This run uses the IHP SG13G2 PDK with a modified .lib file. The gates' delay, capacitance and power values were changed, so the results differ from those of the original IHP SG13G2. The other PDK files (.lef, .gds, wire RC) are unchanged.

--- src/rtl/mips_cpu_pkg.sv ---
// Shared types and constants for the MIPS CPU front end.
package mips_cpu_pkg;

  typedef enum logic [2:0] {
    IDLE,
    REQ,
    RESP,
    HOLD,
    HALT
  } ifetch_state_t;

  localparam logic [31:0] HALT_ADDR_DEFAULT = 32'h0000_0000;

endpackage

--- src/rtl/mips_cpu_byteswap.sv ---
// Combinational 32-bit byte reversal (lane b takes source byte 3-b).
module mips_cpu_byteswap (
  input  logic [31:0] data_i,
  output logic [31:0] data_o
);

  for (genvar b = 0; b < 4; b++) begin : g_byte
    assign data_o[8*b +: 8] = data_i[8*(3-b) +: 8];
  end

endmodule

--- src/rtl/mips_cpu_ifetch.sv ---
// Instruction fetch unit: PC handshake in, Avalon-MM read, held instruction out.
// Optional MIPS_CPU_IFETCH_BYTESWAP_EN byte-reverses fetched words.
module mips_cpu_ifetch
  import mips_cpu_pkg::*;
#(
  parameter logic [31:0] HALT_ADDR = HALT_ADDR_DEFAULT
) (
  input  logic        clk,
  input  logic        rst,
  input  logic [31:0] pc_in,
  input  logic        pc_valid,
  output logic        pc_ready,
  input  logic        flush,
  output logic [31:0] imem_address,
  output logic        imem_read,
  input  logic        imem_waitrequest,
  input  logic [31:0] imem_readdata,
  input  logic        imem_readdatavalid,
  output logic [31:0] instr_out,
  output logic [31:0] instr_pc,
  output logic        instr_valid,
  input  logic        instr_ready,
  output logic        halted,
  output logic        fault
);

  ifetch_state_t state_q;
  logic [31:0]   addr_q, instr_q, ipc_q, rdata_fmt;
  logic          read_q, valid_q, halted_q, fault_q, drop_q;

`ifdef MIPS_CPU_IFETCH_BYTESWAP_EN
  mips_cpu_byteswap u_bswap (.data_i(imem_readdata), .data_o(rdata_fmt));
`else
  assign rdata_fmt = imem_readdata;
`endif

  always_ff @(posedge clk) begin
    if (rst) begin
      state_q  <= IDLE;
      addr_q   <= '0;
      read_q   <= 1'b0;
      instr_q  <= '0;
      ipc_q    <= '0;
      valid_q  <= 1'b0;
      halted_q <= 1'b0;
      fault_q  <= 1'b0;
      drop_q   <= 1'b0;
    end else begin
      unique case (state_q)
        IDLE: if (pc_valid && !flush) begin
          if (pc_in == HALT_ADDR) begin
            state_q  <= HALT;
            halted_q <= 1'b1;
          end else if (pc_in[1:0] != 2'b00) begin
            state_q  <= HALT;
            halted_q <= 1'b1;
            fault_q  <= 1'b1;
          end else begin
            state_q <= REQ;
            addr_q  <= pc_in;
            ipc_q   <= pc_in;
            read_q  <= 1'b1;
          end
        end
        // A flushed read still completes on the bus; its data is discarded later.
        REQ: begin
          if (flush) drop_q <= 1'b1;
          if (!imem_waitrequest) begin
            read_q  <= 1'b0;
            state_q <= RESP;
          end
        end
        RESP: begin
          if (imem_readdatavalid) begin
            if (drop_q || flush) begin
              drop_q  <= 1'b0;
              state_q <= IDLE;
            end else begin
              instr_q <= rdata_fmt;
              valid_q <= 1'b1;
              state_q <= HOLD;
            end
          end else if (flush) begin
            drop_q <= 1'b1;
          end
        end
        HOLD: if (flush || instr_ready) begin
          valid_q <= 1'b0;
          state_q <= IDLE;
        end
        HALT: ;
        default: state_q <= IDLE;
      endcase
    end
  end

  assign pc_ready     = (state_q == IDLE) && !flush;
  assign imem_address = addr_q;
  assign imem_read    = read_q;
  assign instr_out    = instr_q;
  assign instr_pc     = ipc_q;
  assign instr_valid  = valid_q;
  assign halted       = halted_q;
  assign fault        = fault_q;

endmodule

--- config.mk ---
export PLATFORM = ihp-sg13g2
export DESIGN_NAME = mips_cpu_ifetch
export DESIGN_NICKNAME = d
export VERILOG_FILES = /design/src/rtl/mips_cpu_pkg.sv /design/src/rtl/mips_cpu_byteswap.sv /design/src/rtl/mips_cpu_ifetch.sv
export SDC_FILE = /design/constraint.sdc
export NUM_CORES = 1
export LEC_CHECK = 0
export BUFFER_PORTS_ARGS = -buffer_cell sg13g2_buf_2
export CORE_ASPECT_RATIO = 0.6
export CORE_MARGIN = 20
export CORE_UTILIZATION = 25
export DETAILED_ROUTE_END_ITERATION = 10
export GPL_TIMING_DRIVEN = 0
export HOLD_SLACK_MARGIN = 0.1
export LIB_FILES = /design/modified/sg13g2_stdcell_typ_1p20V_25C.lib
export PLACE_DENSITY_LB_ADDON = 0.1
export SYNTH_ARGS = -nofsm -noshare
export SYNTH_HDL_FRONTEND = slang
export SYNTH_SLANG_ARGS = --single-unit
--- constraint.sdc ---
create_clock -name clk -period 1.15 [get_ports clk]
set_input_delay 0 -clock clk [delete_from_list [all_inputs] [get_ports clk]]
set_output_delay 0 -clock clk [all_outputs]
set_load 0.05 [all_outputs]
--- ihp-sg13g2_excerpts/config.mk ---
# Excerpt of ihp-sg13g2/config.mk
# A value set with ?= is a default, which the design's own settings replace.
export DONT_USE_CELLS += \
sg13g2_lgcp_1 \
sg13g2_sighold \
sg13g2_slgcp_1 \
sg13g2_dfrbp_2
export IO_PLACER_V ?= Metal2
export IO_PLACER_H ?= Metal3
export MIN_ROUTING_LAYER    ?= Metal2
export MAX_ROUTING_LAYER    ?= Metal5
--- ihp-sg13g2_excerpts/tech.lef ---
# Excerpt of ihp-sg13g2/lef/sg13g2_tech.lef
LAYER Metal1
  TYPE ROUTING ;
  DIRECTION HORIZONTAL ;
  PITCH 0.42 ;
  WIDTH 0.16 ;
END Metal1
LAYER Metal2
  TYPE ROUTING ;
  DIRECTION VERTICAL ;
  PITCH 0.48 ;
  WIDTH 0.20 ;
END Metal2
LAYER Metal3
  TYPE ROUTING ;
  DIRECTION HORIZONTAL ;
  PITCH 0.42 ;
  WIDTH 0.20 ;
END Metal3
LAYER Metal4
  TYPE ROUTING ;
  DIRECTION VERTICAL ;
  PITCH 0.48 ;
  WIDTH 0.20 ;
END Metal4
LAYER Metal5
  TYPE ROUTING ;
  DIRECTION HORIZONTAL ;
  PITCH 0.42 ;
  WIDTH 0.20 ;
END Metal5
# Excerpt of ihp-sg13g2/lef/sg13g2_stdcell.lef
SITE CoreSite
  CLASS CORE ;
  SIZE 0.48 BY 3.78 ;
END CoreSite
--- ihp-sg13g2_excerpts/setRC.tcl ---
# Excerpt of ihp-sg13g2/setRC.tcl
# kohm/um and pF/um, for estimates until the routed wires are extracted.
set_layer_rc -layer Metal2 -resistance 2.53519E-03 -capacitance 1.69121E-04
set_layer_rc -layer Metal3 -resistance 1.54329E-03 -capacitance 1.82832E-04
set_layer_rc -layer Metal4 -resistance 6.31424E-04 -capacitance 1.66454E-04
set_layer_rc -layer Metal5 -resistance 6.84051E-04 -capacitance 8.57431E-05
set_wire_rc -signal -resistance 2.07259E-03 -capacitance 1.73072E-04
set_wire_rc -clock -resistance 2.48603E-03 -capacitance 1.44812E-04
--- ihp-sg13g2_excerpts/modified/cells.lib ---
/* modified .lib: these are not the original PDK's values */
/* An excerpt, not the whole library; the values are the modified ones that the flow read. Cells:
   for some kinds of gate, the type with the most total area after synthesis of run 1. It also
   covers part of the worst setup path after layout of run 1. Delay tables are given for some arcs
   of that path, cut to the rows and columns near its slews and loads. Further tables are examples,
   with their first few index points only. Other cells, attributes and tables are omitted. */
/* /design/modified/sg13g2_stdcell_typ_1p20V_25C.lib (modified) */
library (sg13g2_stdcell_typ_1p20V_25C) {
  delay_model : table_lookup;
  capacitive_load_unit (1,pf);
  leakage_power_unit : "1pW";
  time_unit : "1ns";
  voltage_unit : "1V";
  input_threshold_pct_fall : 50;
  input_threshold_pct_rise : 50;
  nom_voltage : 1.2;
  output_threshold_pct_fall : 50;
  output_threshold_pct_rise : 50;
  slew_lower_threshold_pct_fall : 20;
  slew_lower_threshold_pct_rise : 20;
  slew_upper_threshold_pct_fall : 80;
  slew_upper_threshold_pct_rise : 80;
  power_lut_template (POWER_7x7ds1) {
    variable_1 : input_transition_time;
    variable_2 : total_output_net_capacitance;
  }
  lu_table_template (TIMING_DELAY_7x7ds1) {
    variable_1 : input_net_transition;
    variable_2 : total_output_net_capacitance;
  }
  power_lut_template (passive_POWER_7x1ds1) {
    variable_1 : input_transition_time;
  }
  cell (sg13g2_a21oi_1) {
    area : 9.072;
    cell_leakage_power : 146.531;
    pin (Y) {
      direction : "output";
      function : "!((A1*A2)+B1)";
      max_capacitance : 0.3;
    }
    pin (A1) {
      direction : "input";
      capacitance : 0.00334545;
    }
    pin (A2) {
      direction : "input";
      capacitance : 0.00338493;
    }
    pin (B1) {
      direction : "input";
      capacitance : 0.0031949;
    }
  }
  cell (sg13g2_a21oi_2) {
    area : 14.5152;
    pin (Y) {
      direction : "output";
      function : "!((A1*A2)+B1)";
      max_capacitance : 0.6;
      timing () {
        related_pin : "A1";
        timing_sense : negative_unate;
        timing_type : combinational;
        cell_rise (TIMING_DELAY_7x7ds1) {
          index_1 ("0.0186, 0.0966");
          index_2 ("0.001, 0.0468");
          values ( \
            "0.0332976, 0.139246", \
            "0.0524924, 0.164497" \
          );
        }
      }
    }
    pin (A1) {
      direction : "input";
      capacitance : 0.00645247;
    }
    pin (A2) {
      direction : "input";
      capacitance : 0.00674911;
    }
    pin (B1) {
      direction : "input";
      capacitance : 0.00626052;
    }
  }
  cell (sg13g2_and2_1) {
    area : 9.072;
    cell_leakage_power : 330.264;
    pin (X) {
      direction : "output";
      function : "(A*B)";
      max_capacitance : 0.3;
    }
    pin (A) {
      direction : "input";
      capacitance : 0.00345788;
    }
    pin (B) {
      direction : "input";
      capacitance : 0.00344912;
    }
  }
  cell (sg13g2_and2_2) {
    area : 10.8864;
    pin (X) {
      direction : "output";
      function : "(A*B)";
      max_capacitance : 0.6;
      timing () {
        related_pin : "A";
        timing_sense : positive_unate;
        timing_type : combinational;
        cell_rise (TIMING_DELAY_7x7ds1) {
          index_1 ("0.0966, 0.174");
          index_2 ("0.001, 0.0468, 0.078");
          values ( \
            "0.0722496, 0.120237, 0.147082", \
            "0.0881249, 0.137274, 0.164186" \
          );
        }
      }
    }
    pin (A) {
      direction : "input";
      capacitance : 0.00345255;
    }
    pin (B) {
      direction : "input";
      capacitance : 0.00347238;
    }
  }
  cell (sg13g2_buf_1) {
    area : 7.2576;
    cell_leakage_power : 210.705;
    pin (X) {
      direction : "output";
      function : "A";
      max_capacitance : 0.3;
    }
    pin (A) {
      direction : "input";
      capacitance : 0.00325928;
    }
  }
  cell (sg13g2_buf_2) {
    area : 9.072;
    pin (X) {
      direction : "output";
      function : "A";
      max_capacitance : 0.6;
      timing () {
        related_pin : "A";
        timing_sense : positive_unate;
        timing_type : combinational;
        cell_rise (TIMING_DELAY_7x7ds1) {
          index_1 ("0.0186, 0.0966, 0.174");
          index_2 ("0.001, 0.0468");
          values ( \
            "0.0308376, 0.0694111", \
            "0.0514296, 0.0905977", \
            "0.0647532, 0.104736" \
          );
        }
      }
    }
    pin (A) {
      direction : "input";
      capacitance : 0.00377173;
    }
  }
  cell (sg13g2_dfrbpq_1) {
    area : 48.9888;
    cell_leakage_power : 944.455;
    pin (Q) {
      direction : "output";
      function : "IQ";
      max_capacitance : 0.3;
      timing () {
        related_pin : "CLK";
        timing_sense : non_unate;
        timing_type : rising_edge;
        cell_fall (TIMING_DELAY_7x7ds1) {
          index_1 ("0.0186, 0.0966");
          index_2 ("0.001, 0.0234");
          values ( \
            "0.126514, 0.171477", \
            "0.157353, 0.202419" \
          );
        }
      }
    }
    pin (CLK) {
      direction : "input";
      capacitance : 0.00371137;
      internal_power () {
        rise_power (passive_POWER_7x1ds1) {
          index_1 ("0.0186, 0.0966");
          values ( \
            "0.0127038, 0.0122596" \
          );
        }
      }
    }
    pin (D) {
      direction : "input";
      capacitance : 0.00190229;
    }
    pin (RESET_B) {
      direction : "input";
      capacitance : 0.00681612;
    }
    ff (IQ,IQN) {
      clear : "RESET_B'";
      clocked_on : "CLK";
      next_state : "D";
    }
  }
  cell (sg13g2_inv_1) {
    area : 5.4432;
    cell_leakage_power : 102.065;
    pin (Y) {
      direction : "output";
      function : "!(A)";
      max_capacitance : 0.3;
      timing () {
        related_pin : "A";
        timing_sense : negative_unate;
        timing_type : combinational;
        cell_rise (TIMING_DELAY_7x7ds1) {
          index_1 ("0.0186, 0.0966, 0.174");
          index_2 ("0.001, 0.0234");
          values ( \
            "0.0123388, 0.0509381", \
            "0.0239, 0.0764274", \
            "0.0296756, 0.096618" \
          );
        }
      }
    }
    pin (A) {
      direction : "input";
      capacitance : 0.00407178;
    }
  }
  cell (sg13g2_nand2_1) {
    area : 7.2576;
    cell_leakage_power : 187.677;
    pin (Y) {
      direction : "output";
      function : "!(A*B)";
      max_capacitance : 0.3;
      timing () {
        related_pin : "B";
        timing_sense : negative_unate;
        timing_type : combinational;
        cell_fall (TIMING_DELAY_7x7ds1) {
          index_1 ("0.0186, 0.0966, 0.174");
          index_2 ("0.001, 0.0234");
          values ( \
            "0.0217378, 0.0794685", \
            "0.0370105, 0.102337", \
            "0.0458621, 0.121743" \
          );
        }
      }
      internal_power () {
        related_pin : "B";
        rise_power (POWER_7x7ds1) {
          index_1 ("0.0186, 0.0966, 0.174");
          index_2 ("0.001, 0.0234, 0.039");
          values ( \
            "0.00339513, 0.00365192, 0.00360896", \
            "0.00312961, 0.00341498, 0.00342403", \
            "0.0033321, 0.00330765, 0.00337224" \
          );
        }
      }
    }
    pin (A) {
      direction : "input";
      capacitance : 0.00337654;
    }
    pin (B) {
      direction : "input";
      capacitance : 0.0034844;
    }
  }
  cell (sg13g2_nor4_2) {
    area : 21.7728;
    cell_leakage_power : 526.772;
    pin (Y) {
      direction : "output";
      function : "!(A+B+C+D)";
      max_capacitance : 0.6;
      timing () {
        related_pin : "B";
        timing_sense : negative_unate;
        timing_type : combinational;
        cell_rise (TIMING_DELAY_7x7ds1) {
          index_1 ("0.0186, 0.0966, 0.174");
          index_2 ("0.001, 0.0468");
          values ( \
            "0.0617132, 0.221101", \
            "0.0764278, 0.236587", \
            "0.0860047, 0.248902" \
          );
        }
      }
    }
    pin (A) {
      direction : "input";
      capacitance : 0.00702583;
    }
    pin (B) {
      direction : "input";
      capacitance : 0.00697494;
    }
    pin (C) {
      direction : "input";
      capacitance : 0.00691991;
    }
    pin (D) {
      direction : "input";
      capacitance : 0.00675144;
    }
  }
  cell (sg13g2_o21ai_1) {
    area : 9.072;
    cell_leakage_power : 173.497;
    pin (Y) {
      direction : "output";
      function : "!((A1+A2)*B1)";
      max_capacitance : 0.3;
      timing () {
        related_pin : "A1";
        timing_sense : negative_unate;
        timing_type : combinational;
        cell_rise (TIMING_DELAY_7x7ds1) {
          index_1 ("0.0186, 0.0966");
          index_2 ("0.001, 0.0234");
          values ( \
            "0.0441154, 0.147594", \
            "0.0629299, 0.168981" \
          );
        }
      }
      internal_power () {
        related_pin : "B1";
        rise_power (POWER_7x7ds1) {
          index_1 ("0.0186, 0.0966, 0.174");
          index_2 ("0.001, 0.0234, 0.039");
          values ( \
            "0.00195054, 0.00254204, 0.00253326", \
            "0.0017739, 0.00227019, 0.00231508", \
            "0.00194467, 0.00210359, 0.00226063" \
          );
        }
      }
    }
    pin (A1) {
      direction : "input";
      capacitance : 0.00498989;
    }
    pin (A2) {
      direction : "input";
      capacitance : 0.00494409;
    }
    pin (B1) {
      direction : "input";
      capacitance : 0.00475025;
    }
  }
  cell (sg13g2_or2_2) {
    area : 10.8864;
    pin (X) {
      direction : "output";
      function : "(A+B)";
      max_capacitance : 0.6;
      timing () {
        related_pin : "B";
        timing_sense : positive_unate;
        timing_type : combinational;
        cell_fall (TIMING_DELAY_7x7ds1) {
          index_1 ("0.0186, 0.0966");
          index_2 ("0.001, 0.0468");
          values ( \
            "0.0753898, 0.127237", \
            "0.0980489, 0.150058" \
          );
        }
      }
    }
    pin (A) {
      direction : "input";
      capacitance : 0.00297187;
    }
    pin (B) {
      direction : "input";
      capacitance : 0.00276319;
    }
  }
  cell (sg13g2_or4_1) {
    area : 14.5152;
    cell_leakage_power : 242.013;
    pin (X) {
      direction : "output";
      function : "(A+B+C+D)";
      max_capacitance : 0.3;
    }
    pin (A) {
      direction : "input";
      capacitance : 0.0031313;
    }
    pin (B) {
      direction : "input";
      capacitance : 0.00302155;
    }
    pin (C) {
      direction : "input";
      capacitance : 0.00298191;
    }
    pin (D) {
      direction : "input";
      capacitance : 0.00288257;
    }
  }
  cell (sg13g2_tiehi) {
    area : 7.2576;
    cell_leakage_power : 84.7765;
    pin (L_HI) {
      direction : "output";
      function : "1";
    }
  }
  cell (sg13g2_xor2_1) {
    area : 14.5152;
    cell_leakage_power : 360.393;
    pin (X) {
      direction : "output";
      function : "(A^B)";
      max_capacitance : 0.3;
      timing () {
        related_pin : "A";
        timing_sense : non_unate;
        timing_type : combinational;
        cell_rise (TIMING_DELAY_7x7ds1) {
          index_1 ("0.0186, 0.0966");
          index_2 ("0.001, 0.0234");
          values ( \
            "0.0534408, 0.173507", \
            "0.079479, 0.203628" \
          );
        }
      }
    }
    pin (A) {
      direction : "input";
      capacitance : 0.00746885;
    }
    pin (B) {
      direction : "input";
      capacitance : 0.00667629;
    }
  }
}
# results with the modified .lib
Use of the excerpt's cells after synthesis of run 1 --
Cells by type:
- dfrbpq_1 | number 72, area of all instances 3527.2 µm²
- nand2_1 | number 70, area of all instances 508.0 µm²
- o21ai_1 | number 38, area of all instances 344.7 µm²
- a21oi_1 | number 36, area of all instances 326.6 µm²
- buf_1 | number 37, area of all instances 268.5 µm²
- nor4_2 | number 8, area of all instances 174.2 µm²
- a21oi_2 | number 6, area of all instances 87.1 µm²
- buf_2 | number 4, area of all instances 36.3 µm²
- and2_1 | number 2, area of all instances 18.1 µm²
- or4_1 | number 1, area of all instances 14.5 µm²
- xor2_1 | number 1, area of all instances 14.5 µm²
- and2_2 | number 1, area of all instances 10.9 µm²
- inv_1 | number 2, area of all instances 10.9 µm²
- or2_2 | number 1, area of all instances 10.9 µm²
- tiehi | number 1, area of all instances 7.3 µm²
- types not in the excerpt (14) | number 101, area of all instances 1201.1 µm²
- all cells | number 381, area of all instances 6560.9 µm²

Worst setup path after layout of run 1, arc by arc --
Extracted parasitics: loads include the wires, and delays are computed at the effective capacitance, not at the whole load.
Start of the path: kind reg-to-reg, launch clock arrival 0.1756 ns
Arcs:
- dfrbpq_1 | timing arc CLK->Q, transitions rise->fall, wire delay to the input 0.0000 ns, slew at the input 0.0142 ns, fanout 3, output load 0.0188 pF, cell delay 0.1602 ns, arrival at the output 0.3358 ns
- buf_2 | timing arc A->X, transitions fall->fall, wire delay to the input 0.0004 ns, slew at the input 0.0536 ns, fanout 8, output load 0.0387 pF, cell delay 0.0702 ns, arrival at the output 0.4064 ns
- or2_2 | timing arc B->X, transitions fall->fall, wire delay to the input 0.0006 ns, slew at the input 0.0396 ns, fanout 5, output load 0.0302 pF, cell delay 0.1145 ns, arrival at the output 0.5214 ns
- nor4_2 | timing arc B->Y, transitions fall->rise, wire delay to the input 0.0002 ns, slew at the input 0.0487 ns, fanout 3, output load 0.0172 pF, cell delay 0.1237 ns, arrival at the output 0.6453 ns
- and2_2 | timing arc A->X, transitions rise->rise, wire delay to the input 0.0001 ns, slew at the input 0.1142 ns, fanout 4, output load 0.0320 pF, cell delay 0.1081 ns, arrival at the output 0.7535 ns
- buf_8 | timing arc A->X, transitions rise->rise, wire delay to the input 0.0007 ns, slew at the input 0.0500 ns, fanout 3, output load 0.0209 pF, cell delay 0.0433 ns, arrival at the output 0.7976 ns
- buf_2 | timing arc A->X, transitions rise->rise, wire delay to the input 0.0001 ns, slew at the input 0.0137 ns, fanout 8, output load 0.0434 pF, cell delay 0.0649 ns, arrival at the output 0.8626 ns
- nand2_1 | timing arc B->Y, transitions rise->fall, wire delay to the input 0.0006 ns, slew at the input 0.0532 ns, fanout 1, output load 0.0077 pF, cell delay 0.0467 ns, arrival at the output 0.9099 ns
- a21oi_2 | timing arc A1->Y, transitions fall->rise, wire delay to the input 0.0001 ns, slew at the input 0.0350 ns, fanout 1, output load 0.0034 pF, cell delay 0.0430 ns, arrival at the output 0.9530 ns
- dlygate4sd3_1 | timing arc A->X, transitions rise->rise, wire delay to the input 0.0000 ns, slew at the input 0.0409 ns, fanout 1, output load 0.0035 pF, cell delay 0.2009 ns, arrival at the output 1.1540 ns
End of the path: arrival 1.1540 ns, data required time 1.2361 ns, slack 0.0821 ns

# results with the modified .lib
==> results of run 1 <==
## logic make-up (layout without fill, tap and decap cells)
family,count (synthesis),after routing
AOI/OAI and AO/OA,81,81
xor gates and xnor gates,1,1
buffers and inverters,60,386
DFF,72,72
other,1,72
and+or+nand+nor,166,166
## cell usage in the layout (no fill, tap or decap), types with 8 or more instances in the layout
cell type and count:
nand3b_1 31, nand2b_1 32, buf_4 8, dfrbpq_1 72, dlygate4sd3_1 102, buf_2 185, nor4_2 9, buf_16 16
nand2_1 70, buf_1 62, a21oi_1 36, o21ai_1 38, tiehi 72, buf_8 10
## sequential cells by signal, indices dropped and copies added, names as in the netlist
signal       flops
imem_read        1
instr_out       32
drop_q           1
instr_pc        32
instr_valid      1
halted           1
state_q          3
fault            1
## report_power, final
group,internal (µW),switching (µW)
sequential,3960,20.0
combinational,437,318
clock,2640,1140
total,7040,1480
## metal layers
metal / part of all wire / wire [µm] / global-route usage
Metal2: 0.54 / 10600 / 0.151
Metal4: 0.0068 / 133 / 0
Metal3: 0.46 / 8940 / 0.108
Metal5: 0 / 0 / 0
## final cells by class
type / count / area [µm²]
tie: 72 / 523
inverter: 3 / 18.1
sequential: 72 / 3530
fill: 1560 / 13900
multi-input combinational: 248 / 2400
timing repair buffer: 301 / 3430
clock buffer: 25 / 822
buffer: 57 / 619
## what timing repair did
item / in CTS / in global routing
setup buffers: 0 / 4
endpoints found under the hold margin: 70 / 0
endpoints found under the setup margin: 0 / 5
resized for setup: 0 / 4
hold buffers: 102 / 0
## critical path, cell delays in order (launching register included)
cell	delay, ns
dfrbpq_1	0.16
buf_2	0.07
or2_2	0.11
nor4_2	0.12
and2_2	0.11
buf_8	0.04
buf_2	0.06
nand2_1	0.05
a21oi_2	0.04
dlygate4sd3_1	0.20
## worst paths after layout
check	from	end	slack, ns
worst max register to register	state_q[0]$_SDFFE_PP0P_	instr_out[13]$_SDFFE_PP0P_	0.08
worst max-delay path	state_q[0]$_SDFFE_PP0P_	instr_out[13]$_SDFFE_PP0P_	0.08
worst min register to register	instr_pc[0]$_SDFFE_PP0P_	instr_pc[0]$_SDFFE_PP0P_	0.22
worst min-delay path	rst	instr_out[5]$_SDFFE_PP0P_	0.12
## metrics by stage
| step | instances | worst slack [ns] | cell area [µm²] | hold slack, ns |
|---|---|---|---|---|
| finish | 778 | 0.0821 | 11300 | 0.122 |
| global route | 778 | 0.0210 | 11300 | 0.114 |
| CTS | 774 | 0.00654 | 11300 | 0.102 |
| detailed placement | 647 | 0.144 | 8800 | 0.116 |
| global placement | 622 | 0.285 | 8620 | 0.115 |
| floorplan | 452 | 0.406 | 7080 | 0.0706 |
==> summary.md, run 1 <==
| Metric | Value |
|---|---|
| DIE AREA | ~0.041 mm² |
| Fin. max-slew vios | 0 |
| Row count | 32 |
| Drt first-iter violations | slightly above 90 |
| HP Class | in -> reg |
| Post-synthesis xor/xnor area fraction | 0.00221 |
| Routed Antenna Nets | 0 |
| Starting Density | 0.260 |
| Die extent in y | 165 µm |
| Final HPWL DP | 15,500 µm |
| CP Class | reg -> reg |
| Pleak | roughly 1.5 µW |
| Tcrit/Tclk final | 0.929 |
| Mean Syn Cell Area | between 15 and 20 µm² |
| Post-synth top area cell | dfrbpq_1 |
| Die extent in x | between 200 and 250 µm |
| CTS root buffer | buf_8 |
| Final Hold Vio Count | 0 |
| Clk_skew | between 0.007 and 0.008 ns |
| Simple-gate area share of the yosys netlist | 0.244 |
| ANT cells | 0 |
| Layout cell share with drive strength beyond 1 | 0.307 |
| Tapcell count | 0 |
| DR WL/cell | between 20 and 30 µm |
| Core area | about 0.025 mm² |
| Max-fanout violation count | 1 |
| VDD IR max | 11,000 µV |
| Ys Warns | 1 |
| Least-Margin Pin Slew | ~0.15 ns |
| DRC viols | 0 |
| Clock Sinks | approximately 70 |
| Finished Core Util | 0.449 |
| GRT Resource Usage Total | 0.0634 |
| Clock buffer depth | 2 |
| Hold depth | 4 |
| Total power | about 8500 µW |
| Count leader, synth | dfrbpq_1 |
| #FFs+latches synth | 72 |
| RSZ-0062 raised after global routing | no |
| Via count | about 3,700 |
| H-tree depth reported by CTS | 4 |
| Failing checks | max-fanout violations |
| Number of max-cap violations | 0 |
| Startpoint types | flip-flop |
| Status | complete, but fails checks |
| Power per Cell Area | ~750 mW/mm² |
| First-pass GRT wire length | roughly 29,000 µm |
| Ports | approximately 170 |
| CTS tree | built |
| Initial antenna violation count | 0 |
| Drt total wl | approximately 20,000 µm |
| Grt total ovfl | 0 |
| Synth area leaders | dfrbpq_1 (54%), nand2_1 (7.7%), nand3b_1 (6.0%) |
| Worst Path Max Fanout | 8 |
| I/O Buffers | 170 |
| Total CTS buffers | 17 |
| Max-slew headroom | 0.938 |
| Most common flop cell mapped by yosys | dfrbpq_1 |
| Count of endpoints failing setup in the final report | 0 |
| Clock slew at reported path FFs | about 0.010 ns |
| Worst-Skew Late Latency | 0.18 ns |
| Area growth from synthesis to layout | 72.8% |
| Post-synthesis compound-gate area fraction | 0.118 |
| Pin count of the biggest net entering global routing | 17 |
| Vias in the first global route | ~4,200 |
| Synth unique cells | 29 |
| Fin crit period | between 1 and 1.5 ns |
| Fmax | roughly 940 MHz |
| Reg2Reg Depth | 9 |
| Post-synth top area share | 0.538 |
| Crit. End Element | flip-flop |
| Mux contribution to synthesized area | 0 |
| Register area share after synthesis | 0.538 |
| Most instantiated cells after synthesis | dfrbpq_1 (72), nand2_1 (70), o21ai_1 (38), buf_1 (37), a21oi_1 (36) |
| Combinational family with the most area after synthesis | simple AND/OR/NAND/NOR gates |
| 1st-pass router iterations | 4 |
| DR vias/cell | about 4.7 |
| TNS Setup | 0 ns |
| Gpl congestion | about 0.52 |
| CP Data Arrival Time | approximately 1.2 ns |
| Worst Path Required | approximately 1.2 ns |
| Synthesized cell area | about 0.0066 mm² |
| Post-layout nets | ~840 |
| Mapped Cells | 381 |
(Power assumes the default switching activity.)
==> run 2: changes to the inputs <==
- ABC_AREA: default -> 1
# results with the modified .lib
==> run 2 against run 1 <==
The flow still finishes with violations (max-fanout violations). Worst hold slack improved by 0.0095 ns. Via count is 1.9% higher. Utilization decreased by 1.8 points. Count of clock-buffer cells in the layout did not move. Combinational power up 77%. Sequential power is 5% higher. Synthesized cell count increased by 23%. Setup slack improved by 0.014 ns. Sequential cell count unchanged. Critical endpoint is now instr_out[30]$_SDFFE_PP0P_.
==> summary.md, run 2 <==
| Metric | Value |
|---|---|
| Fin crit period | 1.05 ns (-0.0143 ns) |
| Fin area | 0.0110 mm² (-3.0%) |
| Multi-input logic area | 0.00228 mm² (-4.9%) |
| ANT cells | 0 (unchanged) |
| Grt total ovfl | 0 (unchanged) |
| Pleak | 1.51 µW (+2.2%) |
| Number of fill cells | 1,626 (+4.2%) |
| Row count | 32 (unchanged) |
| Least-Margin Pin Slew | 0.161 ns (+0.00662 ns) |
| Pin count of the biggest net entering global routing | 17 (unchanged) |
| Initial antenna violation count | 0 (unchanged) |
| Core area | 0.0255 mm² (+0.92%) |
| Worst Path Required | 1.23 ns (about the same) |
| Ports | 172 (unchanged) |
| Gpl congestion | 0.506 (-3.3%) |
| Crit. End Element | flip-flop |
| CTS root buffer | buf_8 |
| Synth unique cells | 21 (-28%) |
| GRT Resource Usage Total | 0.0629 (-0.000576) |
| Starting Density | 0.262 (+0.00247) |
| H-tree depth reported by CTS | 4 (unchanged) |
| DR WL/cell | 23.5 µm (-6.9%) |
| Final HPWL DP | 15,600 µm (+0.87%) |
| Metal4 usage | 0 (unchanged) |
| Count leader, synth | dfrbpq_1 |
| Ys Warns | 1 (unchanged) |
| Combinational share of power | 0.144 (+0.055) |
| Drt first-iter violations | 102 (+9.7%) |
| Area growth from synthesis to layout | 64.5% |
| Sw Pwr | 1920 µW (+30%) |
| VDD IR max | 5740 µV (-48%) |
| Fin. max-slew vios | 0 (unchanged) |
| DIE AREA | 0.0418 mm² (+1.5%) |
| Synth area leaders | dfrbpq_1 (53%), inv_1 (5.8%), nand2_1 (5.5%) |
| Clock buffer depth | 2 (unchanged) |
| GR peak layer | Metal2 |
| Routed Antenna Nets | 0 (unchanged) |
| 1st-pass router iterations | 4 (unchanged) |
| Tcrit/Tclk final | 0.916 (-0.0124) |
| Post-Place Cell Area | 0.00892 mm² (+1.3%) |
| I/O Buffers | 171 (+0.59%) |
| Power per Cell Area | 847 mW/mm² (+13%) |
| Power Internal | 7390 µW (+5.0%) |
| Sequential cell area | 0.00353 mm² (unchanged) |
| Worst Path Max Fanout | 8 (unchanged) |
| Layout cell share with drive strength beyond 1 | 0.257 (-0.0506) |
| First-pass GRT wire length | 29,400 µm (+1.1%) |
| Most instantiated cells after synthesis | dfrbpq_1 (72), inv_1 (71), nand2_1 (51), buf_1 (42) |
| Startpoint types | flip-flop |
| DR vias/cell | 4.52 (-4.9%) |
| CTS tree | built |
| Mapped Cells | 467 (+23%) |
| Worst-Skew Late Latency | 0.18 ns (about the same) |
| Total CTS buffers | 17 (unchanged) |
| CP Class | reg -> reg |
| GR Layer Usage Metal3 | 0.104 (-0.00375) |
| Clock slew at reported path FFs | 0.01 ns (about the same) |
| Clock Sinks | 72 (unchanged) |
| Most common flop cell mapped by yosys | dfrbpq_1 |
| Die extent in y | 167 µm (+0.71%) |
| Sw Ratio | 0.206 (+0.0327) |
| Clk_skew | 0.00479 ns (-0.00241 ns) |
| Via count | 3,766 (+1.9%) |
| Status | complete, but fails checks |
| Die extent in x | 251 µm (+0.78%) |
| Synthesized cell area | 0.00668 mm² (+1.9%) |
| Post-layout nets | 899 (+6.6%) |
| Max-fanout violation count | 1 (unchanged) |
| Clock share of power | 0.410 (-0.034) |
| Most frequent cells in the layout | buf_2 (186), dlygate4sd3_1 (77), dfrbpq_1 (72), tiehi (72), inv_1 (71) |
| RSZ-0062 raised after global routing | no |
| Tapcell count | 0 (unchanged) |
| Drt total wl | 19,600 µm (-0.17%) |
| Final Hold Vio Count | 0 (unchanged) |
| Seq pwr share | 0.446 (-0.022) |
| Metal2 GRT Util | 0.152 (+0.000707) |
| Failing checks | max-fanout violations |
| Most common cell after layout, fill and taps aside | buf_2 |
| Mean Syn Cell Area | 14.3 µm² (-17%) |
| Post-synth top area cell | dfrbpq_1 |
| Post-synth top area share | 0.528 (-0.00992) |
| Number of max-cap violations | 0 (unchanged) |
| Fmax | 949 MHz (+1.4%) |
| HP Class | in -> reg |
| CP Data Arrival Time | 1.13 ns (-0.02 ns) |
| DRC viols | 0 (unchanged) |
| Count of endpoints failing setup in the final report | 0 (unchanged) |
| TNS Setup | 0 ns (unchanged) |
| Register area share after synthesis | 0.528 (-0.00992) |
| Vias in the first global route | 4,193 (+0.77%) |
| #FFs+latches synth | 72 (unchanged) |
| Max-slew headroom | 0.936 (-0.00264) |
==> run 2: cell types whose count changed in the layout (fill, tap and decap cells not counted), moves of 25 or more <==
cell and delta:
nand3b_1 -31, nor2_1 +32, inv_1 +69, nor2b_1 +32
nand3_1 +30, dlygate4sd3_1 -25
==> run 2: power by group through the flow <==
stage | Combinational [µW] | Clock (µW) | Sequential, µW
6_report | 1340 | 3820 | 4160
5_1_grt | 1430 | 4010 | 4170
4_1_cts | 1340 | 3920 | 4160
3_5_place_dp | 1100 | 0 | 4180
3_3_place_gp | 1070 | 0 | 4170
2_1_floorplan | 593 | 0 | 4310
==> run 2: stage by stage <==
stage / hold WS, ns / setup slack (ns) / utilization / total power, µW / std cells
6_report: 0.131 / 0.0964 / 0.431 / 9310 / 834
2_1_floorplan: 0.0405 / 0.472 / - / 4900 / 538
5_1_grt: 0.113 / 0.0324 / 0.431 / 9610 / 834
3_5_place_dp: 0.112 / 0.0955 / 0.350 / 5280 / 732
4_1_cts: 0.100 / 0.0902 / 0.431 / 9420 / 834
3_3_place_gp: 0.111 / 0.368 / 0.343 / 5250 / 709
==> run 2: timing repair <==
item / 4_1_cts / 5_1_grt
setup endpoints to repair: 0 / 0
endpoints found under the hold margin: 70 / 0
setup buffers: 0 / 0
hold buffers: 77 / 0
gates resized for setup: 0 / 0
==> run 2: cells by family (layout without fill, tap and decap cells) <==
kind of cell    Yosys count  count (layout)  synth area share
other cells               1              72           0.00109
compound gates           71              71            0.0964
flops                    72              72             0.528
buf+inv                 127             423             0.130
simple gates            196             196             0.245
==> run 2: worst max-delay path, stage by stage (launching register included) <==
cell      delay, ns
dfrbpq_1       0.18
nor3_1         0.13
nand2_1        0.10
nor2_2         0.06
buf_4          0.06
buf_1          0.14
buf_8          0.07
buf_1          0.12
o21ai_1        0.06
a21oi_1        0.05
==> run 2: path summary, 6_finish.rpt <==
check	startpoint	endpoint	slack, ns	cells after the start
min reg2reg	instr_pc[1]$_SDFFE_PP0P_	instr_pc[1]$_SDFFE_PP0P_	0.23	1
min	pc_in[0]	state_q[2]$_SDFFE_PP0P_	0.13	10
max reg2reg	state_q[2]$_SDFFE_PP0P_	instr_out[30]$_SDFFE_PP0P_	0.1	9
max	state_q[2]$_SDFFE_PP0P_	instr_out[30]$_SDFFE_PP0P_	0.1	9
==> run 2: layout make-up <==
cell class,count,share of cell area
Inverter,72,0.0358
Clock buffer,25,0.0747
Tie cell,72,0.0475
Sequential cell,72,0.321
Multi-Input combinational cell,267,0.208
Timing Repair Buffer,271,0.271
Buffer,55,0.0431
==> run 2: per-layer routing <==
metal	vias to the layer above	part of all wire	routed length, µm
Metal2	1615	0.55	10800
Metal3	26	0.44	8710
Metal4	0	0.0065	127
Metal5	-	0	0
Metal1	2125	-	-
